$ cat config.mk
export PLATFORM = asap7
export DESIGN_NAME = data_demux
export DESIGN_NICKNAME = d
export VERILOG_FILES = /design/src/rtl/data_demux_pkg.sv /design/src/rtl/data_demux_strobe_edge.sv /design/src/rtl/data_demux.sv
export SDC_FILE = /design/constraint.sdc
export NUM_CORES = 1
export LEC_CHECK = 0
export ABC_CLOCK_PERIOD_IN_PS = 782
export BUFFER_PORTS_ARGS = -buffer_cell BUFx2_ASAP7_75t_R
export CAP_MARGIN = 20
export CORE_MARGIN = 1.2
export CORE_UTILIZATION = 56
export CORNER = TC
export DETAILED_ROUTE_END_ITERATION = 7
export GPL_TIMING_DRIVEN = 0
export PLACE_DENSITY = 0.79
export SETUP_SLACK_MARGIN = 2.0
export SYNTH_ARGS = -nofsm -noshare
export SYNTH_HDL_FRONTEND = slang
export SYNTH_SLANG_ARGS = --single-unit
$ cat constraint.sdc
# times in ps, capacitances in fF
create_clock -name clk -period 782 [get_ports clk]
set_input_delay 78.2 -clock clk [delete_from_list [all_inputs] [get_ports clk]]
set_output_delay 78.2 -clock clk [all_outputs]
set_load 0.5 [all_outputs]
$ cat src/rtl/data_demux_pkg.sv
// Shared constants for the receive-side frame demultiplexer.
// Frame layout: address, data high, data low, 8-bit wrap-around checksum.
package data_demux_pkg;

    localparam logic [1:0] S_ADDR = 2'd0;
    localparam logic [1:0] S_HI   = 2'd1;
    localparam logic [1:0] S_LO   = 2'd2;
    localparam logic [1:0] S_CS   = 2'd3;

    localparam logic [7:0] ADDR_0 = 8'h00;
    localparam logic [7:0] ADDR_1 = 8'h01;

    localparam int FRAME_BYTES = 4;
    localparam int TO_W        = 20;

    function automatic logic [7:0] frame_sum(input logic [7:0] a, input logic [7:0] h,
                                             input logic [7:0] l);
        return a + h + l;
    endfunction

endpackage

$ cat src/rtl/data_demux_strobe_edge.sv
// Rising-edge detector for a receiver byte-valid level.
// pre_strb resets high so a strobe held through reset release is not taken as a new byte.
module strobe_edge (
    input  logic clk,
    input  logic reset,
    input  logic strb,
    output logic accept
);

    logic pre_strb_q, pre_strb_d;

    always_comb pre_strb_d = strb;

    always_ff @(posedge clk) begin
        if (!reset) pre_strb_q <= 1'b1;
        else        pre_strb_q <= pre_strb_d;
    end

    assign accept = strb & ~pre_strb_q;

endmodule

$ cat src/rtl/data_demux.sv
// Parses 4-byte frames and writes {hi,lo} to data_out_0/1 selected by the address byte.
// Define DATA_DEMUX_TIMEOUT_EN to abandon a partial frame after TIMEOUT_CYCLES idle cycles.
module data_demux
    import data_demux_pkg::*;
#(
    parameter int TIMEOUT_CYCLES = 50000
) (
    input  logic        clk,
    input  logic        reset,
    input  logic [7:0]  rx_data,
    input  logic        rx_strb,
    output logic [15:0] data_out_0,
    output logic [15:0] data_out_1,
    output logic        upd_0,
    output logic        upd_1,
    output logic        frame_err
);

    if (TIMEOUT_CYCLES < 2 || TIMEOUT_CYCLES > (1 << TO_W) - 1) begin : g_bad_timeout
        $error("data_demux: TIMEOUT_CYCLES out of range");
    end

    logic        accept;
    logic        timeout_hit;
    logic [1:0]  state_q, state_d;
    logic [7:0]  addr_q, addr_d, hi_q, hi_d, lo_q, lo_d;
    logic [15:0] data0_q, data0_d, data1_q, data1_d;
    logic        upd0_q, upd0_d, upd1_q, upd1_d, err_q, err_d;

    strobe_edge u_strobe_edge (
        .clk    (clk),
        .reset  (reset),
        .strb   (rx_strb),
        .accept (accept)
    );

`ifdef DATA_DEMUX_TIMEOUT_EN
    logic [TO_W-1:0] cnt_q, cnt_d;

    always_comb begin
        timeout_hit = 1'b0;
        cnt_d       = cnt_q + 1'b1;
        if (accept || state_q == S_ADDR) begin
            cnt_d = '0;
        end else if (cnt_q == TO_W'(TIMEOUT_CYCLES - 1)) begin
            timeout_hit = 1'b1;
            cnt_d       = '0;
        end
    end

    always_ff @(posedge clk) begin
        if (!reset) cnt_q <= '0;
        else        cnt_q <= cnt_d;
    end
`else
    assign timeout_hit = 1'b0;
`endif

    always_comb begin
        state_d = state_q;
        addr_d  = addr_q;
        hi_d    = hi_q;
        lo_d    = lo_q;
        data0_d = data0_q;
        data1_d = data1_q;
        upd0_d  = 1'b0;
        upd1_d  = 1'b0;
        err_d   = 1'b0;
        // An accept on the expiry edge takes priority over the timeout.
        if (accept) begin
            case (state_q)
                S_ADDR: begin addr_d = rx_data; state_d = S_HI; end
                S_HI:   begin hi_d   = rx_data; state_d = S_LO; end
                S_LO:   begin lo_d   = rx_data; state_d = S_CS; end
                default: begin
                    state_d = S_ADDR;
                    if (rx_data == frame_sum(addr_q, hi_q, lo_q)) begin
                        if (addr_q == ADDR_0) begin
                            data0_d = {hi_q, lo_q};
                            upd0_d  = 1'b1;
                        end else if (addr_q == ADDR_1) begin
                            data1_d = {hi_q, lo_q};
                            upd1_d  = 1'b1;
                        end
                    end else begin
                        err_d = 1'b1;
                    end
                end
            endcase
        end else if (timeout_hit) begin
            state_d = S_ADDR;
            err_d   = 1'b1;
        end
    end

    always_ff @(posedge clk) begin
        if (!reset) begin
            state_q <= S_ADDR;
            addr_q  <= '0;
            hi_q    <= '0;
            lo_q    <= '0;
            data0_q <= '0;
            data1_q <= '0;
            upd0_q  <= 1'b0;
            upd1_q  <= 1'b0;
            err_q   <= 1'b0;
        end else begin
            state_q <= state_d;
            addr_q  <= addr_d;
            hi_q    <= hi_d;
            lo_q    <= lo_d;
            data0_q <= data0_d;
            data1_q <= data1_d;
            upd0_q  <= upd0_d;
            upd1_q  <= upd1_d;
            err_q   <= err_d;
        end
    end

    assign data_out_0 = data0_q;
    assign data_out_1 = data1_q;
    assign upd_0      = upd0_q;
    assign upd_1      = upd1_q;
    assign frame_err  = err_q;

endmodule

**Word level (Yosys, flattened, before mapping)**

Index checks and enable logic that the tools add are counted.
W data, S select, Z words.

- Add/sub/neg operators: 2
- Eq/ne operators: 4
- Reductions and logical operators: 11
- Mux-type cells: 5
- Bitwise logic cells: 7

Operator list:

| operator | count |
|---|---|
| $add A8 B8 Y8 | 2 |
| $eq A8 B1 Y1 const B | 1 |
| $eq A8 B8 Y1 | 1 |
| $logic_not A8 Y1 | 1 |
| $reduce_or A7 Y1 | 1 |
| $not A1 Y1 | 6 |
| $pmux W2 S3 | 1 |
| $reduce_and A2 Y1 | 3 |
| $reduce_or A6 Y1 | 1 |
| $reduce_and A5 Y1 | 1 |
| $reduce_or A5 Y1 | 1 |
| $reduce_and A4 Y1 | 1 |
| $mux W1 | 3 |
| $reduce_or A3 Y1 | 1 |
| $eq A2 B1 Y1 const B | 1 |
| $eq A2 B2 Y1 const B | 1 |
| $logic_not A2 Y1 | 1 |
| $mux W2 | 1 |
| $and A1 B1 Y1 | 1 |

- Output and inout bits: 35
- Flip-flop bits (word level): 62
- Bits of input ports: 11

**Longest topological paths before layout**

Gate-level depths: netlist of run 1.

- Depth after elaboration: 5
- Depth in mapped cells: 14
- Mapped depth without buffers: 12

**By module**

Synthesis of run 1 repeated with hierarchy kept, for this count alone.

- Cell total of the unflattened synthesis: 339
- Area, all modules: 46.539 um^2

Modules (own cells, without submodules):

| module | cells an instance | instances | area an instance (um^2) |
|---|---|---|---|
| data_demux | 335 | 1 | 45.898 |
| strobe_edge | 4 | 1 | 0.642 |

**Least setup slack after synthesis of run 1**

OpenSTA, ideal clock, no wires.

- Path type: reg-to-reg
- Start: register hi_q[3]
- End: register data1_q[10], in the netlist data_out_1[10]
- Setup slack: 288.0 ps
- Period minus slack after synthesis: 494.0 ps
- Cell stages (with the launch flop): 11
- Library setup time: 20.1 ps
- Arrival time: 473.9 ps
- Required time: 761.9 ps
- Path through: DFFHQNx1 > INVx1 > FAx1 > NAND2x2 > AO31x2 > AOI221x1 > OR3x1 > AOI211x1 > AND4x2 > BUFx6f > OA211x2

- Longest elaborated chain between the ends: 4

Ends and longest elaborated chain:

| element | RTL line | source |
|---|---|---|
| start, declared | data_demux.sv:26 | `logic [7:0] addr_q, addr_d, hi_q, hi_d, lo_q, lo_d;` |
| start signal, assigned | data_demux.sv:110 | `hi_q <= hi_d;` |
| $add A8 B8 Y8 (2 in a row) | data_demux_pkg.sv:18 | `return a + h + l;` |
| $eq A8 B8 Y1 | data_demux.sv:77 | `if (rx_data == frame_sum(addr_q, hi_q, lo_q)) begin` |
| $reduce_and A5 Y1 (no line) | -- |  |
| end signal, assigned | data_demux.sv:113 | `data1_q <= data1_d;` |
| end, declared | data_demux.sv:27 | `logic [15:0] data0_q, data0_d, data1_q, data1_d;` |

Every way passes these cells.
A chain may end at the register's enable or synchronous reset.

**Final worst setup path of run 1**

- Start: register hi_q[3]
- End: register data1_q[4], in the netlist data_out_1[4]

The elaborated chain is that of the path after synthesis.

==> results of run 1 <==
synthesized netlist by cell type, drive strengths merged:
master  number  share of area (%)
OR3          3               0.60
NOR3         1               0.35
FA           8                3.6
OR2          3               0.76
XOR2         5                1.7
AOI221       1               0.44
OR4         17                3.8
AND3         6                1.1
AND4        20                4.5
OA211       42                 11
AO211        1               0.51
OAI21        1               0.25
MAJ          2               0.57
INV         64                6.1
AO221        1               0.32
NAND2       11                2.2
OA21         1               0.22
AND2         4               0.76
XNOR2       14                5.1
AOI211      17                6.5
OA22         1               0.32
BUF         20                3.9
DFFHQN      62                 39
AO31         1               0.51
NOR2         1               0.19
AOI21        3               0.76
AO21        26                4.9
cell type report:
type | instances | area, sq um
well taps | 66 | 1.92
inverters | 64 | 2.81
repair buffers | 44 | 3.21
plain buffers | 20 | 1.81
clock inverters | 2 | 0.146
clock buffers | 13 | 1.40
fillers | 445 | 27.7
flip-flops and latches | 62 | 18.1
multi-input cells | 190 | 23.3
flip-flops by register name, indices dropped and copies added, names as in the netlist:
register	flops
upd_0	1
upd_1	1
frame_err	1
u_strobe_edge.pre_strb_q	1
hi_q	8
lo_q	8
state_q	2
data_out_0	16
addr_q	8
data_out_1	16
routing by layer:
layer | up-vias | global-route usage [%]
M7 | - | 0
M6 | 0 | 0
M5 | 0 | 3.68
M4 | 44 | 2.36
M3 | 222 | 17.3
M2 | 1746 | 18.7
M1 | 1253 | -
power by group:
group	internal, uW	switching [uW]
combinational	7.86	10.8
sequential	94.4	0.870
clock	31.0	34.3
how the worst max path moves through the flow:
| stage | end | slack, ps | cells past startpoint |
|---|---|---|---|
| 2_1_floorplan | data_out_1[10]$_SDFFE_PN0P_ | 288 | 10 |
| 3_3_place_gp | data_out_1[10]$_SDFFE_PN0P_ | 229 | 10 |
| 3_5_place_dp | data_out_1[4]$_SDFFE_PN0P_ | 234 | 10 |
| 4_1_cts | data_out_1[4]$_SDFFE_PN0P_ | 232 | 10 |
| 5_1_grt | data_out_1[7]$_SDFFE_PN0P_ | 213 | 10 |
| 6_report | data_out_1[4]$_SDFFE_PN0P_ | 227 | 10 |
cell families after synthesis:
family                   after synthesis  synth area share [%]
XOR/XNOR                              19                  6.85
AO/OA/AOI/OAI                         95                  25.4
AND/OR/NAND/NOR                       66                  14.3
flip-flops                            62                  39.3
buffers and inverters                 84                  10.1
adder cells (fa/ha/maj)               10                  4.12
worst max-delay path, delay by kind of cell, from the launching register on:
family	cells	cell delay (ps)
adder cells (fa/ha/maj)	1	151
AO/OA/AOI/OAI	4	129
buffers and inverters	2	57
flip-flops	1	59
AND/OR/NAND/NOR	3	142
stage by stage:
step / setup slack [ps] / total power, uW / util (%) / cell area (sq um) / hold WS (ps)
finish: 227 / 179 / 65.5 / 52.7 / 39.8
global route: 213 / 183 / 65.5 / 52.7 / 37.1
detailed placement: 234 / 118 / 63.6 / 51.1 / 58.0
global placement: 229 / 118 / 63.6 / 51.1 / 58.3
floorplan: 288 / 114 / - / 46.0 / 56.6
CTS: 232 / 179 / 65.5 / 52.7 / 39.6
==> impl_metrics.py, run 1 <==
metrics = {
    "global_routing": {
        "grt_use_total_pct": 8.63,
        "grt_pass1_vias": 3125,
        "gr-total-overflow": 0,
        "grt_max_degree": 11,
        "grt_pass1_wl_microns": 1470,
    },
    "route": {
        "wl_m2_microns": 318,
        "avgViaCountPerCell": 7.08,
        "wl_microns": 912,
        "routedWlPerCell_microns": 1.98,
        "drtIter0Drc": 53,
        "num_vias": 3265,
        "wl_m4_microns": 105,
        "top_layer_used": "M5",
        "m3WireLength_microns": 447,
        "ant_nets": 0,
        "first_pass_iters": 4,
        "drc": 0,
    },
    "layout": {
        "fin_cells": 461,
        "synthToLayoutAreaGrowth_pct": 14.5,
        "mostFrequentLayoutCells": "70 x BUFx2, 63 x INVx1, 62 x DFFHQNx1, 42 x OA211x2, 26 x AO21x1",
        "mostFrequentLayoutCell": "BUFx2",
        "drive_gt1_share_pct": 38.0,
        "nets": 410,
        "antenna_cells": 0,
    },
    "setup_path": {
        "r2r_slack_ps": 227,
        "startpoint": "hi_q[3]$_SDFFE_PN0P_",
        "cp-end-kind": "flop",
        "crit_chain": "INVx1 -> FAx1 -> NAND2x2 -> AO31x2 -> AOI221x1 -> OR3x1 -> AOI211x1 -> AND4x2 -> BUFx6f -> OA211x2",
        "required_ps": 833,
        "rr_worst_depth": 10,
        "arrival_ps": 606,
        "cp_slowest_cell": "FAx1",
        "r2r-end": "data_out_1[4]$_SDFFE_PN0P_",
        "slowest_delay_ps": 151,
        "cp-start-kind": "flop",
        "path_class": "reg2reg",
        "r2r-start": "hi_q[3]$_SDFFE_PN0P_",
        "cp_max_fo": 10,
    },
    "run": {
        "max_cap_violations": 0,
    },
    "status": {
        "outcome": "completed",
    },
    "clock_network": {
        "path_clk_slew_ps": 32,
        "cts_buffers": 9,
        "cts_num_sinks": 62,
        "insertion_delay_ps": 63,
        "clockBufferDepth": 2,
        "cts_max_level": 3,
        "postCtsHoldBufs": 0,
        "cts-resized-gates": 0,
        "clock-root-buffer": "BUFx2",
        "cts_tree": "done",
        "cts_setup_buffers": 0,
    },
    "floorplanning": {
        "floorplan.initialDensity_pct": 57.2,
        "die-area_sq_um": 131,
        "num_rows": 33,
        "fp.dieW_microns": 11.5,
        "die_h_microns": 11.5,
        "io_pins": 46,
        "core-area_sq_um": 80.4,
    },
    "min_path": {
        "hold_start": "rx_strb",
        "hold_path.class": "in2reg",
        "min_delay_path_depth": 2,
        "hold-path-endpoint": "u_strobe_edge.pre_strb_q$_SDFF_PN1_",
    },
    "place": {
        "place_congestion": 0.547,
        "port_buffers": 44,
        "dp.cells": 446,
        "hpwl_microns": 706,
    },
    "sta": {
        "min_period_ps": 555,
        "finalHoldViolations": 0,
        "worst_pin_slew_ps": 184,
        "fmax_ghz": 1.80,
        "slew_headroom_pct": 42.4,
        "setup_tns_ps": 0,
        "finalCritPeriodShare_pct": 70.9,
        "setup_viol": 0,
        "skew_ps": 5.26,
        "final_max_slew_viol_count": 0,
        "rsz0062_at_grt": "false",
    },
    "yosys": {
        "synth.avg_cell_area_sq_um": 0.137,
        "synthesis.area_sq_um": 46.0,
        "synthCells": 336,
        "netlist-cell-type-count": 36,
        "syn-num-nets": 355,
        "ys_seq_area_share_pct": 39.3,
        "yosysWarnings": 1,
        "ys_ff_latch": 62,
    },
    "power": {
        "powerDensity_mw_per_mm2": 3410,
        "p_leak_uw": 0.0502,
        "vdd_ir_drop_max_uv": 1180,
    },
}
Power figures use the tool's default switching activity.
==> inputs of run 2 (changes only) <==
ABC_CLOCK_PERIOD_IN_PS = 570   (was 782)
clock period = 570 ps   (was 782 ps; I/O delays follow)
==> impl_metrics.py, run 2 (synthesis results as in run 1) <==
metrics = {
    "status": {
        "outcome": "completed",
    },
    "floorplanning": {
        "die_h_microns": 11.5,
        "core-area_sq_um": 80.4,
        "num_rows": 33,
        "fp.dieW_microns": 11.5,
        "die-area_sq_um": 131,
        "floorplan.initialDensity_pct": 57.2,
        "io_pins": 46,
    },
    "power": {
        "p_leak_uw": 0.0506,
        "vdd_ir_drop_max_uv": 1620,
        "powerDensity_mw_per_mm2": 4660,
        "p_total_uw": 246,
    },
    "layout": {
        "multi_input_area_sq_um": 23.3,
        "nets": 412,
        "seqCellArea_sq_um": 18.1,
        "mostFrequentLayoutCells": "70 x BUFx2, 63 x INVx1, 62 x DFFHQNx1, 42 x OA211x2, 26 x AO21x1",
        "drive_gt1_share_pct": 38.3,
        "design_area_sq_um": 52.8,
        "synthToLayoutAreaGrowth_pct": 14.9,
        "fin_util_pct": 65.8,
        "mostFrequentLayoutCell": "BUFx2",
        "antenna_cells": 0,
        "nFillCells": 443,
    },
    "route": {
        "first_pass_iters": 4,
        "num_vias": 3273,
        "drtIter0Drc": 47,
        "ant_nets": 0,
        "routedWlPerCell_microns": 1.98,
        "wl_microns": 916,
        "avgViaCountPerCell": 7.07,
        "drc": 0,
    },
    "run": {
        "max_cap_violations": 0,
    },
    "min_path": {
        "hold_path.class": "in2reg",
    },
    "global_routing": {
        "grt_pass1_wl_microns": 1470,
        "grt_use_total_pct": 8.63,
        "gr-total-overflow": 0,
        "grt_max_degree": 11,
        "grt_pass1_vias": 3125,
    },
    "sta": {
        "skew_ps": 5.34,
        "rsz0062_at_grt": "false",
        "final_max_slew_viol_count": 0,
        "setup_viol": 0,
        "finalHoldViolations": 0,
        "finalCritPeriodShare_pct": 94.3,
        "setup_tns_ps": 0,
        "fmax_ghz": 1.86,
        "slew_headroom_pct": 57.8,
        "worst_pin_slew_ps": 135,
        "min_period_ps": 537,
    },
    "clock_network": {
        "cts-resized-gates": 0,
        "postCtsHoldBufs": 0,
        "cts_num_sinks": 62,
        "cts_max_level": 3,
        "path_clk_slew_ps": 32,
        "insertion_delay_ps": 63,
        "cts_buffers": 9,
        "clockBufferDepth": 2,
        "clock-root-buffer": "BUFx2",
        "cts_tree": "done",
    },
    "place": {
        "port_buffers": 44,
        "hpwl_microns": 706,
        "dpl_cell_area_sq_um": 51.1,
        "place_congestion": 0.547,
    },
    "setup_path": {
        "required_ps": 621,
        "r2r_slack_ps": 33,
        "arrival_ps": 588,
        "cp-start-kind": "flop",
        "cp_max_fo": 10,
        "cp-end-kind": "flop",
        "path_class": "reg2reg",
    },
}
## run 2: cell count changes in the layout (fill, tap and decap cells not counted), sizes merged
cell | before | now
BUF | 77 | 79
## run 2: power by group
part           internal (uW)  switching [uW]  total (uW)
combinational           11.1            14.9        26.0
sequential               130            1.20         131
clock                   42.6            46.8        89.4
## run 2: worst max-delay path, cell delays in order, from the launching register on
cell and delay, ps:
DFFHQNx1 60, INVx1 24, FAx1 111, FAx1 53, INVx1 16, AO21x1 28
AO221x1 36, AND3x1 23, AOI211x1 54, AND4x2 65, BUFx6f 26, OA211x2 26
## run 2: per-layer routing
metal	wire length [microns]	share of wire, %	GRT usage (%)	up-vias
M7	0	0	0	-
M6	0	0	0	0
M5	41	4.5	3.68	0
M4	107	12	2.36	41
M3	446	49	17.3	233
M2	321	35	18.7	1742
M1	-	-	-	1257
## run 2: stage by stage
stage,instances,worst slack (ps),hold slack (ps)
after floorplan,336,76.0,56.6
after detailed placement,446,21.9,58.0
final,463,32.7,19.1
after global placement,446,17.3,58.3
after CTS,461,19.6,18.4
after global routing,463,15.9,15.9
## run 2: final timing paths
kind	startpoint	to	depth (start not counted)
max reg2reg	hi_q[2]$_SDFFE_PN0P_	data_out_1[7]$_SDFFE_PN0P_	11
max	hi_q[2]$_SDFFE_PN0P_	data_out_1[7]$_SDFFE_PN0P_	11
min reg2reg	data_out_0[2]$_SDFFE_PN0P_	data_out_0[2]$_SDFFE_PN0P_	1
min	rx_strb	u_strobe_edge.pre_strb_q$_SDFF_PN1_	2
## run 2: cell type report
class | instances | area share (%)
well taps | 66 | 3.64
clock buffers | 13 | 2.65
repair buffers | 46 | 6.40
multi-input cells | 190 | 44.1
inverters | 64 | 5.33
clock inverters | 2 | 0.276
plain buffers | 20 | 3.42
flip-flops and latches | 62 | 34.2
## run 2: timing repair
action                     4_1_cts  5_1_grt
setup buffers                    0        2
setup endpoints to repair        0        7
hold endpoints to repair         0        0
==> inputs of run 3 (changes only) <==
==> constraint.sdc (replaced) <==
# times in ps, capacitances in fF
create_clock -name clk -period 570 [get_ports clk]
set_input_delay 28.5 -clock clk [delete_from_list [all_inputs] [get_ports clk]]
set_output_delay 28.5 -clock clk [all_outputs]
set_load 0.5 [all_outputs]
==> impl_metrics.py, run 3 (synthesis results as in run 1) <==
metrics = {
    "route": {
        "m3WireLength_microns": 451,
        "num_vias": 3301,
        "first_pass_iters": 4,
        "avgViaCountPerCell": 6.99,
        "routedWlPerCell_microns": 1.95,
        "wl_microns": 922,
        "drtIter0Drc": 57,
        "wl_m4_microns": 109,
        "drc": 0,
        "wl_m2_microns": 321,
        "ant_nets": 0,
    },
    "layout": {
        "mostFrequentLayoutCell": "BUFx2",
        "multi_input_area_sq_um": 23.3,
        "nFillCells": 435,
        "synthToLayoutAreaGrowth_pct": 16.3,
        "fin_cells": 472,
        "nets": 421,
        "antenna_cells": 0,
        "seqCellArea_sq_um": 18.1,
        "mostFrequentLayoutCells": "79 x BUFx2, 63 x INVx1, 62 x DFFHQNx1, 42 x OA211x2, 26 x AO21x1",
        "drive_gt1_share_pct": 39.7,
    },
    "sta": {
        "skew_ps": 5.47,
        "finalCritPeriodShare_pct": 94.3,
        "rsz0062_at_grt": "false",
        "setup_viol": 0,
        "final_max_slew_viol_count": 0,
        "fmax_ghz": 1.86,
        "finalHoldViolations": 0,
        "slew_headroom_pct": 57.8,
        "min_period_ps": 537,
        "setup_tns_ps": 0,
        "worst_pin_slew_ps": 135,
    },
    "setup_path": {
        "path_class": "reg2reg",
        "cpLargestDelayFamily": "adder cells",
        "r2r-start": "hi_q[2]$_SDFFE_PN0P_",
        "cp_max_fo": 10,
        "cp-end-kind": "flop",
        "slowest_delay_ps": 111,
        "cp_slowest_cell": "FAx1",
        "r2r_slack_ps": 33,
        "r2r-end": "data_out_1[7]$_SDFFE_PN0P_",
        "arrival_ps": 588,
        "required_ps": 620,
        "crit_chain": "INVx1 -> FAx1 -> FAx1 -> INVx1 -> AO21x1 -> AO221x1 -> AND3x1 -> AOI211x1 -> AND4x2 -> BUFx6f -> OA211x2",
        "crit_buf_inv": 3,
        "rr_worst_depth": 11,
        "cp-start-kind": "flop",
    },
    "status": {
        "outcome": "completed",
    },
    "floorplanning": {
        "fp.dieW_microns": 11.5,
        "die-area_sq_um": 131,
        "num_rows": 33,
        "io_pins": 46,
        "die_h_microns": 11.5,
        "floorplan.initialDensity_pct": 57.2,
        "core-area_sq_um": 80.4,
    },
    "min_path": {
        "hold_path.class": "in2reg",
        "hold_start": "rx_strb",
        "hold-path-endpoint": "u_strobe_edge.pre_strb_q$_SDFF_PN1_",
        "min_delay_path_depth": 3,
    },
    "place": {
        "port_buffers": 44,
        "hpwl_microns": 706,
        "dp.cells": 446,
        "place_congestion": 0.547,
    },
    "global_routing": {
        "grt_pass1_vias": 3131,
        "grt_use_total_pct": 8.64,
        "grt_pass1_wl_microns": 1470,
        "gr-total-overflow": 0,
        "grt_max_degree": 11,
    },
    "clock_network": {
        "cts_max_level": 3,
        "clock-root-buffer": "BUFx2",
        "clockBufferDepth": 2,
        "path_clk_slew_ps": 32,
        "cts_tree": "done",
        "insertion_delay_ps": 63,
        "cts_num_sinks": 62,
        "cts_buffers": 9,
    },
    "power": {
        "p_leak_uw": 0.0512,
        "powerDensity_mw_per_mm2": 4630,
        "vdd_ir_drop_max_uv": 1620,
    },
    "run": {
        "max_cap_violations": 0,
    },
}
## run 3: area by class of cell
type	count	share of cell area, %
Multi-Input combinational cell	190	43.5
Sequential cell	62	33.8
Timing Repair Buffer	55	7.55
Inverter	64	5.26
Tap cell	66	3.60
Buffer	20	3.38
Clock buffer	13	2.62
Clock inverter	2	0.273
## run 3: worst max path at each step
stage                              start                           to  slack [ps]  cells past startpoint
detailed placement  hi_q[3]$_SDFFE_PN0P_   data_out_1[4]$_SDFFE_PN0P_          22                     10
global placement    hi_q[3]$_SDFFE_PN0P_  data_out_1[10]$_SDFFE_PN0P_          17                     10
finish              hi_q[2]$_SDFFE_PN0P_   data_out_1[7]$_SDFFE_PN0P_          33                     11
global route        hi_q[2]$_SDFFE_PN0P_   data_out_1[7]$_SDFFE_PN0P_          16                     11
floorplan           hi_q[3]$_SDFFE_PN0P_  data_out_1[10]$_SDFFE_PN0P_          76                     10
CTS                 hi_q[3]$_SDFFE_PN0P_   data_out_1[4]$_SDFFE_PN0P_          20                     10
## run 3: per-layer routing
metal	part of all wire [%]	global-route usage [%]	vias to the layer above
M7	0	0	-
M6	0	0	0
M5	4.3	3.68	0
M4	12	2.36	44
M3	49	17.3	214
M2	35	18.8	1768
M1	-	-	1275
## run 3: per-stage QoR
stage | cell area [sq um] | util [%] | setup slack [ps] | hold WS [ps] | power (uW)
6_report | 53.5 | 66.6 | 32.6 | 7.50 | 247
5_1_grt | 53.5 | 66.6 | 15.9 | 4.83 | 252
4_1_cts | 52.8 | 65.7 | 19.6 | 0.0546 | 246
3_5_place_dp | 51.1 | 63.6 | 21.9 | 58.0 | 162
3_3_place_gp | 51.1 | 63.6 | 17.3 | 58.3 | 162
2_1_floorplan | 46.0 | - | 76.0 | 39.2 | 157
## run 3: worst min-delay path, stage by stage
cell and delay, ps:
BUFx2 15, BUFx2 21, OR2x2 23
## run 3: power breakdown
group | total (uW) | switching, uW | internal, uW
sequential | 131 | 1.20 | 130
clock | 89.7 | 47.1 | 42.6
combinational | 27.0 | 15.1 | 11.9
total | 247 | 63.4 | 184
## run 3: what timing repair did
item / 4_1_cts / 5_1_grt
setup buffers: 0 / 2
endpoints found under the setup margin: 0 / 7
hold buffers: 2 / 7
hold endpoints to repair: 3 / 18
gates resized for setup: 0 / 0
